$ cat src/rtl/task3_multiplier.sv
// Sequential unsigned shift-and-add multiplier, one multiplier bit per clock.
// Optional macro TASK3_ZERO_SKIP_EN ends the operation once no set multiplier bits remain.
module task3_multiplier #(
  parameter int WIDTH = 4
) (
  input  logic               clk,
  input  logic               rst_n,
  input  logic               start,
  input  logic [WIDTH-1:0]   A,
  input  logic [WIDTH-1:0]   B,
  output logic [2*WIDTH-1:0] P,
  output logic               busy,
  output logic               done
);

  localparam int CNT_W = (WIDTH > 1) ? $clog2(WIDTH) : 1;

  typedef enum logic {IDLE, BUSY} state_t;

  state_t             state;
  logic [2*WIDTH-1:0] mcand;
  logic [2*WIDTH-1:0] acc;
  logic [2*WIDTH-1:0] acc_next;
  logic [WIDTH-1:0]   mplier;
  logic [CNT_W-1:0]   cnt;
  logic               last_iter;

  function automatic logic [2*WIDTH-1:0] partial_product(
    input logic [2*WIDTH-1:0] m,
    input logic               bit0,
    input logic [CNT_W-1:0]   sh
  );
    return bit0 ? (m << sh) : '0;
  endfunction

  always_comb begin
    acc_next = acc + partial_product(mcand, mplier[0], cnt);
`ifdef TASK3_ZERO_SKIP_EN
    // Stop as soon as the bits still to be shifted in are all zero.
    last_iter = (int'(cnt) == WIDTH - 1) || ((mplier >> 1) == '0);
`else
    last_iter = (int'(cnt) == WIDTH - 1);
`endif
  end

  always_ff @(posedge clk or negedge rst_n) begin
    if (!rst_n) begin
      state  <= IDLE;
      mcand  <= '0;
      mplier <= '0;
      acc    <= '0;
      cnt    <= '0;
      P      <= '0;
      busy   <= 1'b0;
      done   <= 1'b0;
    end else begin
      case (state)
        IDLE: begin
          done <= 1'b0;
          if (start) begin
            mcand  <= {{WIDTH{1'b0}}, A};
            mplier <= B;
            acc    <= '0;
            cnt    <= '0;
            busy   <= 1'b1;
            state  <= BUSY;
          end
        end
        BUSY: begin
          acc    <= acc_next;
          mplier <= mplier >> 1;
          cnt    <= cnt + 1'b1;
          if (last_iter) begin
            P     <= acc_next;
            done  <= 1'b1;
            busy  <= 1'b0;
            state <= IDLE;
          end
        end
        default: state <= IDLE;
      endcase
    end
  end

endmodule

$ cat config.mk
export PLATFORM = ihp-sg13g2
export DESIGN_NAME = task3_multiplier
export DESIGN_NICKNAME = d
export VERILOG_FILES = /design/src/rtl/task3_multiplier.sv
export SDC_FILE = /design/constraint.sdc
export NUM_CORES = 1
export LEC_CHECK = 0
export BUFFER_PORTS_ARGS = -buffer_cell sg13g2_buf_2
export CAP_MARGIN = 10
export CORE_MARGIN = 20
export CORE_UTILIZATION = 58
export DETAILED_ROUTE_END_ITERATION = 10
export HOLD_SLACK_MARGIN = 0.06
export PLACE_DENSITY = 0.82
export SLEW_MARGIN = 10
export SYNTH_ARGS = -nofsm -noshare
export SYNTH_HDL_FRONTEND = slang
export SYNTH_SLANG_ARGS = --single-unit
$ cat constraint.sdc
create_clock -name clk -period 1.7 [get_ports clk]
set_input_delay 0.255 -clock clk [delete_from_list [all_inputs] [get_ports clk]]
set_output_delay 0.255 -clock clk [all_outputs]
set_load 0.1 [all_outputs]
Word level (Yosys, flattened, before mapping):

Index checks and enable logic that the tools add are counted.

* bits in registers: 29
* bits in latches: 0
* RAM bits: 0
* memory bits (read-only): 0
* output and inout bits: 10
* word-level logic and storage cells: 33
* memories: 0

* add/subtract/negate cells: 2
* multiply operators: 0
* divide/modulo/power cells: 0
* $lt $le $gt $ge: 0
* equality and inequality tests: 3
* shift operators: 1
* mux-type cells: 15
* bitwise logic cells: 1
* reduce and logical (&&, ||, !) cells: 3

Operator list (number)
* 2-to-1 mux 8 bit: 2
* case mux 8 bit (2 select lines): 1
* adder 8 bit: 1
* case mux 4 bit (2 select lines): 1
* << shifter 4 x 2 -> 8 bit: 1
* case mux 1 bit (2 select lines): 3
* AND reduction 2 bit: 3
* 2-to-1 mux 1 bit: 5
* 2-to-1 mux 4 bit: 1
* case mux 2 bit (2 select lines): 1
* adder 2 x 1 -> 2 bit, second input constant: 1
* equality test 2 x 1 -> 1 bit, second input constant: 1
* 2-to-1 mux 2 bit: 1
* != test 2 x 1 -> 1 bit, second input constant: 1
* != test 2 bit, second input constant: 1
* NOT 1 bit: 1

Longest topological paths before layout:

Gate-level depths: netlist (run 1).

* depth in word-level cells: 4
* mapped depth: 9
* gate-level depth less buffers: 8

Least setup slack after synthesis (run 1):

OpenSTA, ideal clock, no wires.

* path type: register -> register
* from: reg cnt[0]
* to: reg P[5]
* setup time: 0.120 ns
* arrival time: 1.292 ns
* setup slack: 0.288 ns
* cell stages (with the launch flop): 10
* path through: dfrbpq_1 buf_8 nand2b_2 a21oi_2 o21ai_1 a22oi_1 o21ai_1 o21ai_1 xnor2_1 mux2_1

* word-level cells in the longest chain between the ends: 3
* elaborated cells between the ends (all ways): 5
* classes of those cells: 1 x add/sub; 1 x eq/ne; 1 x shift; 1 x mux; 1 x reduce/logical

Ends and longest elaborated chain
* start: declaration: RTL line 25 `logic [CNT_W-1:0] cnt;`
* start signal: assignment: RTL line 72 `cnt <= cnt + 1'b1;`
* << shifter 4 x 2 -> 8 bit: RTL line 33 `return bit0 ? (m << sh) : '0;`
* 2-to-1 mux 8 bit: RTL line 33
* adder 8 bit: RTL line 37 `acc_next = acc + partial_product(mcand, mplier[0], cnt);`
* end signal: assignment: RTL line 74 `P <= acc_next;`
* end: declaration: RTL line 11 `output logic [2*WIDTH-1:0] P,`

Several ways; a longest one is shown, not always the timed one.
A chain may end at the register's enable or synchronous reset.

Worst setup path after layout (run 1):

* from: reg cnt[0]
* to: reg P[6]

Same word-level chain as after synthesis.

==> impl_metrics.csv, run 1 <==
group,metric,value,unit
final_layout,area_growth,12.41,%
floorplan,fp.dieH,112.4,microns
logic_synthesis,ys_seq_area_share,46.72,%
sta,setup_tns,0,ns
route,wl_per_cell,24.20,microns
floorplan,rows,18,
logic_synthesis,synth_compound_area_share,13.12,%
route,final_antenna_net_count,0,
clocking,cts_num_sinks,29,
logic_synthesis,synth_area_leaders,"dfrbpq_1 47%, mux2_1 7.8%, xnor2_1 5.3%",
power,power,2.957,mW
logic_synthesis,synth-xor-area-share,6.206,%
sta,relSlewSlack,89.97,%
logic_synthesis,synth_nets,195,
route,firstDrtPassIters,4,
global_routing,track_usage,6.179,%
clocking,htree_num_levels,3,
clocking,clkTransAtPathRegs,0.03,ns
logic_synthesis,netlist.area_leader.share,46.72,%
global_routing,grt_max_degree,9,
floorplan,core,4899,sq um
critical_path,path_cells,"nand2b_2 > a21oi_2 > o21ai_1 > a22oi_1 > o21ai_1 > o21ai_1 > buf_8 > or4_1 > nand4_1",
logic_synthesis,yosys_warnings,1,
global_routing,grt.overflow.total,0,
critical_path,path_buf_inv,1,
sta,finClkSkew,0.003485,ns
sta,drv_fanout,0,
sta,final-hold-violation-count,0,
final_layout,drive_gt1_share,15.70,%
global_routing,grt_pass1_vias,1381,
logic_synthesis,synth-seq-cells,29,
route,drcViolationCount,0,
logic_synthesis,synth_comb_area_leader,"simple AND/OR/NAND/NOR gates",
critical_path,arrival,1.67,ns
critical_path,start_kind,"flip-flop",
floorplan,fp.dieW,112.4,microns
power,ir_drop,0.006508,V
final_layout,seqCellArea,1421,sq um
logic_synthesis,synth_most_common_cell,"dfrbpq_1",
final_layout,multi_input_area,1497,sq um
logic_synthesis,syn_inst,184,
critical_path,cp.required,1.79,ns
clocking,cts_buffers,9,
route,viasPerCell,6.520,
logic_synthesis,synth_common_cells,"29 x dfrbpq_1, 21 x nand2_1, 16 x o21ai_1, 13 x mux2_1, 12 x nor2b_1",
floorplan,top_level_ports,21,
route,wl,5397,microns
route,first_iter_violations,78,
sta,fmax,631.1,MHz
final_layout,diodes,0,
floorplan,die_area,12640,sq um
critical_path,worstPathMaxFanout,7,
critical_path,crit_type,"flip-flop to flip-flop",
logic_synthesis,muxShareOfSynthArea,7.757,%
clocking,clockBufferDepth,2,
power,p_leak,114.0,nW
critical_path,critPathMaxStageDelay,0.25,ns
min_path,hp-class,"input port to flip-flop",
clocking,clock_latency,0.21,ns
route,metal4_length,338,microns
placement,dpl.hpwl,4210,microns
critical_path,cp-end-kind,"flip-flop",
global_routing,grt_pass1_wl,8488,microns
run,cap_violations,0,
route,metal2Wirelength,2807,microns
final_layout,final_nets,233,
global_routing,antenna_found_initial,0,
placement,place.gp.congestion,0.4841,
placement,portBuffers,20,
sta,fin_crit_sh,93.21,%
sta,rsz0062_at_grt,"no",
power,cellPowerDensity,864.9,nW/um^2
critical_path,cp_common_cell,"o21ai_1",
sta,slew_violations,0,
outcome,outcome,"finished, final reports clean",
floorplan,tapCellCount,0,
logic_synthesis,avgSynthCellArea,16.53,sq um
critical_path,cpLargestDelayFamily,"compound AO/OA/AOI/OAI gates",
clocking,clockRootBuffer,"buf_4",
logic_synthesis,synth-main-ff-cell,"dfrbpq_1",
final_layout,fill_cells,223,
sta,finalCriticalPeriod,1.585,ns
logic_synthesis,synth_cell_type_count,30,
logic_synthesis,synth_top_area_cell,"dfrbpq_1",
route,metal3_length,2251,microns
sta,fin_ws,0.1155,ns
sta,worst_pin_slew,0.2515,ns
floorplan,start_util,62.07,%
logic_synthesis,yosys.area_share.simple,22.14,%
clocking,cts_tree,"built",
critical_path,slowest_stage,"dfrbpq_1",
sta,setup_viol,0,
route,dr_total_vias,1454,
logic_synthesis,syn_area,3041,sq um
placement,place_ws,0.1027,ns
-- state kept, by name (all words and copies together) (netlist names) --
register	cells
P	8
acc	8
busy	1
cnt	2
done	1
mcand	4
mplier	4
state	1
-- placed cells by master, fill, tap and decap left out, types with 9 or more instances in the layout --
| cell type | n |
|---|---|
| buf_2 | 20 |
| buf_1 | 16 |
| buf_4 | 9 |
| nand2_1 | 21 |
| nor2_1 | 9 |
| nor2b_1 | 12 |
| inv_1 | 9 |
| dfrbpq_1 | 29 |
| xnor2_1 | 11 |
| o21ai_1 | 16 |
| mux2_1 | 13 |
-- final timing paths --
kind,startpoint,to,slack [ns],depth (start not counted)
max,cnt[0],P[6],0.12,9
min,A[1],mcand[1],0.21,3
max reg2reg,cnt[0],P[6],0.12,9
min reg2reg,mplier[1],mplier[0],0.29,2
max in group asynchronous,rst_n,mcand[0],1.12,2
min in group asynchronous,rst_n,mplier[3],0.27,1
-- metal layers --
layer   GRT usage [%]  share of wire [%]  up-vias
Metal3          8.973                 42       64
Metal2          16.53                 52      657
Metal4         0.2723                6.3        0
Metal1              -                  -      733
Metal5              0                  0        -
-- kinds of logic (layout without fill, tap and decap cells) --
kind of cell | count (synthesis) | after routing
DFF | 29 | 29
AOI/OAI and AO/OA | 38 | 38
and+or+nand+nor | 75 | 75
xor gates and xnor gates | 13 | 13
muxes | 13 | 13
buffers and inverters | 16 | 55
-- worst register-to-register path: cells and delay by family, from the launching register on --
family                 cells  stage delay, ns
buffers and inverters      1            0.11
DFF                        1            0.25
and+or+nand+nor            3            0.36
AOI/OAI and AO/OA          5            0.75
-- per-stage QoR --
stage,std cells,util [%],hold WS [ns],area [sq um]
after CTS,222,69.30,0.1975,3395
after floorplan,184,-,0.2656,3041
after detailed placement,210,66.30,0.2828,3248
final,223,69.78,0.2066,3418
after global placement,210,66.30,0.2724,3248
after global routing,223,69.78,0.2110,3418
-- timing repair --
item	in CTS	in global routing
hold buffers	0	0
resized for setup	0	0
setup buffers	0	1
endpoints found under the setup margin	0	3
-- cell type report --
type / instances / share of cell area, %
Multi-Input combinational cell: 139 / 43.79
Clock buffer: 9 / 3.822
Inverter: 6 / 0.9554
Timing Repair Buffer: 37 / 9.395
Clock inverter: 3 / 0.4777
Sequential cell: 29 / 41.56
-- power breakdown --
| group | switching (mW) | internal (mW) | total [mW] |
|---|---|---|---|
| Combinational | 0.715 | 0.444 | 1.16 |
| Clock | 0.158 | 0.198 | 0.356 |
| Sequential | 0.149 | 1.29 | 1.44 |
| Total | 1.02 | 1.93 | 2.96 |
Power figures use the tool's default switching activity.
==> inputs of run 2 (changes only) <==
--- a/config.mk
+++ b/config.mk
@@ -5,13 +5,14 @@
 export SDC_FILE = /design/constraint.sdc
 export NUM_CORES = 1
 export LEC_CHECK = 0
-export BUFFER_PORTS_ARGS = -buffer_cell sg13g2_buf_2
+export BUFFER_PORTS_ARGS = -buffer_cell sg13g2_buf_1
 export CAP_MARGIN = 10
 export CORE_MARGIN = 20
 export CORE_UTILIZATION = 58
 export DETAILED_ROUTE_END_ITERATION = 10
 export HOLD_SLACK_MARGIN = 0.06
 export PLACE_DENSITY = 0.82
+export SKIP_LAST_GASP = 1
 export SLEW_MARGIN = 10
 export SYNTH_ARGS = -nofsm -noshare
 export SYNTH_HDL_FRONTEND = slang
==> run 2 against run 1 <==
Hold slack lost 0.0056 ns. Highest routed layer unchanged. Sequential power is essentially flat. Non-clock buffer count grew 3. First-iteration DRC count grew 56%. Critical path depth is the same. Die area is the same. Combinational power is essentially flat. Clock-buffer cell count is the same. Setup slack lost 0.043 ns. Utilization shrank 0.26 points. Global-route usage grew 0.29 points.
==> impl_metrics.csv, run 2 (synthesis results as in run 1) <==
group,metric,value,unit
clocking,clock_latency,0.21,ns
global_routing,grt_pass1_vias,1432,
global_routing,grt_max_degree,9,
min_path,hold_start,"A[1]",
sta,finalCriticalPeriod,1.627,ns
critical_path,cp_common_cell,"o21ai_1",
final_layout,reg.largest.list,"P x8, acc x8",
critical_path,path_cells,"mux2_1 > and2_1 > a21oi_2 > a22oi_1 > o21ai_1 > o21ai_1 > buf_1 > or4_1 > nand4_1",
route,drcViolationCount,0,
global_routing,grt_pass1_wl,8856,microns
critical_path,critPathMaxStageDelay,0.23,ns
power,cellPowerDensity,869.8,nW/um^2
sta,fin_crit_sh,95.72,%
critical_path,cp.required,1.79,ns
final_layout,final_common_cell,"buf_1",
sta,worst_pin_slew,0.4218,ns
final_layout,instances_no_fill,226,
global_routing,grt.overflow.total,0,
sta,setup_tns,0,ns
min_path,hp-class,"input port to flip-flop",
sta,drv_fanout,0,
route,firstDrtPassIters,4,
clocking,cts_num_sinks,29,
clocking,holdBufCountCts,0,
final_layout,area_growth,11.99,%
critical_path,path_buf_inv,1,
critical_path,slowest_stage,"dfrbpq_2",
floorplan,die_area,12640,sq um
clocking,cts_buffers,9,
clocking,clockBufferDepth,2,
critical_path,crit_type,"flip-flop to flip-flop",
route,wl_per_cell,24.35,microns
critical_path,arrival,1.72,ns
floorplan,fp.dieW,112.4,microns
sta,relSlewSlack,83.18,%
placement,portBuffers,20,
sta,setup_viol,0,
critical_path,start_kind,"flip-flop",
critical_path,cpLargestDelayFamily,"compound AO/OA/AOI/OAI gates",
sta,fmax,614.5,MHz
run,cap_violations,0,
critical_path,worstReg2RegEnd,"P[6]",
floorplan,top_level_ports,21,
floorplan,tapCellCount,0,
placement,place.gp.congestion,0.4817,
route,wl,5504,microns
critical_path,r2r_slack,0.07,ns
global_routing,antenna_found_initial,0,
floorplan,core,4899,sq um
final_layout,final_nets,236,
final_layout,drive_gt1_share,7.965,%
placement,dpl.hpwl,4230,microns
outcome,outcome,"finished, final reports clean",
final_layout,mostFrequentLayoutCells,"39 x buf_1, 28 x dfrbpq_1, 21 x nand2_1, 16 x o21ai_1, 13 x mux2_1",
sta,finClkSkew,0.003495,ns
power,ir_drop,0.005614,V
clocking,clockRootBuffer,"buf_4",
route,first_iter_violations,122,
power,power,2.962,mW
route,viasPerCell,6.465,
route,dr_total_vias,1461,
critical_path,worstPathMaxFanout,8,
clocking,clkTransAtPathRegs,0.04,ns
critical_path,reg2regPathDepth,9,
final_layout,final_core_util,69.52,%
floorplan,fp.dieH,112.4,microns
min_path,hold_path_end,"mcand[1]",
critical_path,cp-end-kind,"flip-flop",
floorplan,rows,18,
power,p_leak,112.4,nW
final_layout,diodes,0,
sta,slew_violations,0,
sta,final-hold-violation-count,0,
floorplan,start_util,62.07,%
placement,dp.cells,210,
critical_path,rr_startpoint,"cnt[0]",
min_path,hold_depth,3,
clocking,htree_num_levels,3,
global_routing,track_usage,6.470,%
route,final_antenna_net_count,0,
clocking,cts_tree,"built",
-- run 2: changes by cell type in the layout (fill, tap and decap cells not counted) --
cell      before  now
nor2b_1       12   11
nor4_1         2    1
nor4_2         0    1
buf_2         20    1
dfrbpq_1      29   28
nor2b_2        1    2
dfrbpq_2       0    1
buf_1         16   39
buf_8          1    0
-- run 2: where the power goes --
part / switching, mW / internal [mW]
Sequential: 0.149 / 1.29
Clock: 0.164 / 0.198
Combinational: 0.731 / 0.425
-- run 2: layout make-up --
| class | instances | area [sq um] |
|---|---|---|
| multi-input cells | 139 | 1511 |
| fillers | 229 | 1493 |
| flip-flops and latches | 29 | 1422 |
| repair buffers | 40 | 292.1 |
| clock buffers | 9 | 130.6 |
| inverters | 6 | 32.66 |
| clock inverters | 3 | 16.33 |
-- run 2: worst max-delay path by stage --
stage | from | endpoint | slack (ns) | depth (start not counted)
global placement | cnt[0] | P[7] | 0.14 | 10
CTS | cnt[0] | P[7] | 0.04 | 10
floorplan | cnt[0] | P[5] | 0.29 | 9
finish | cnt[0] | P[6] | 0.07 | 9
global route | mplier[0] | P[6] | -0.007 | 9
detailed placement | cnt[0] | P[7] | 0.05 | 10
-- run 2: stage by stage --
stage	instance area, sq um	hold WS, ns	setup slack [ns]
2_1_floorplan	3041	0.2656	0.2878
3_3_place_gp	3211	0.2731	0.1370
3_5_place_dp	3211	0.2872	0.05117
4_1_cts	3358	0.1915	0.03643
5_1_grt	3406	0.2088	-0.007338
6_report	3406	0.2010	0.07274
-- run 2: routing by layer --
layer	vias up	share of wire [%]	GRT usage [%]	wire (microns)
Metal4	0	4.0	0.3501	221
Metal2	678	53	17.23	2936
Metal3	40	43	9.406	2346
Metal1	743	-	-	-
Metal5	-	0	0	0
-- run 2: worst reg2reg max path, stage by stage, from the launching register on --
cell and delay, ns:
dfrbpq_2 0.23, mux2_1 0.21, and2_1 0.12, a21oi_2 0.09, a22oi_1 0.15, o21ai_1 0.19, o21ai_1 0.17, buf_1 0.12
or4_1 0.18, nand4_1 0.04
-- run 2: what timing repair did --
item | CTS | global route
gates resized for setup | 0 | 3
setup buffers | 0 | 4
endpoints found under the setup margin | 0 | 6
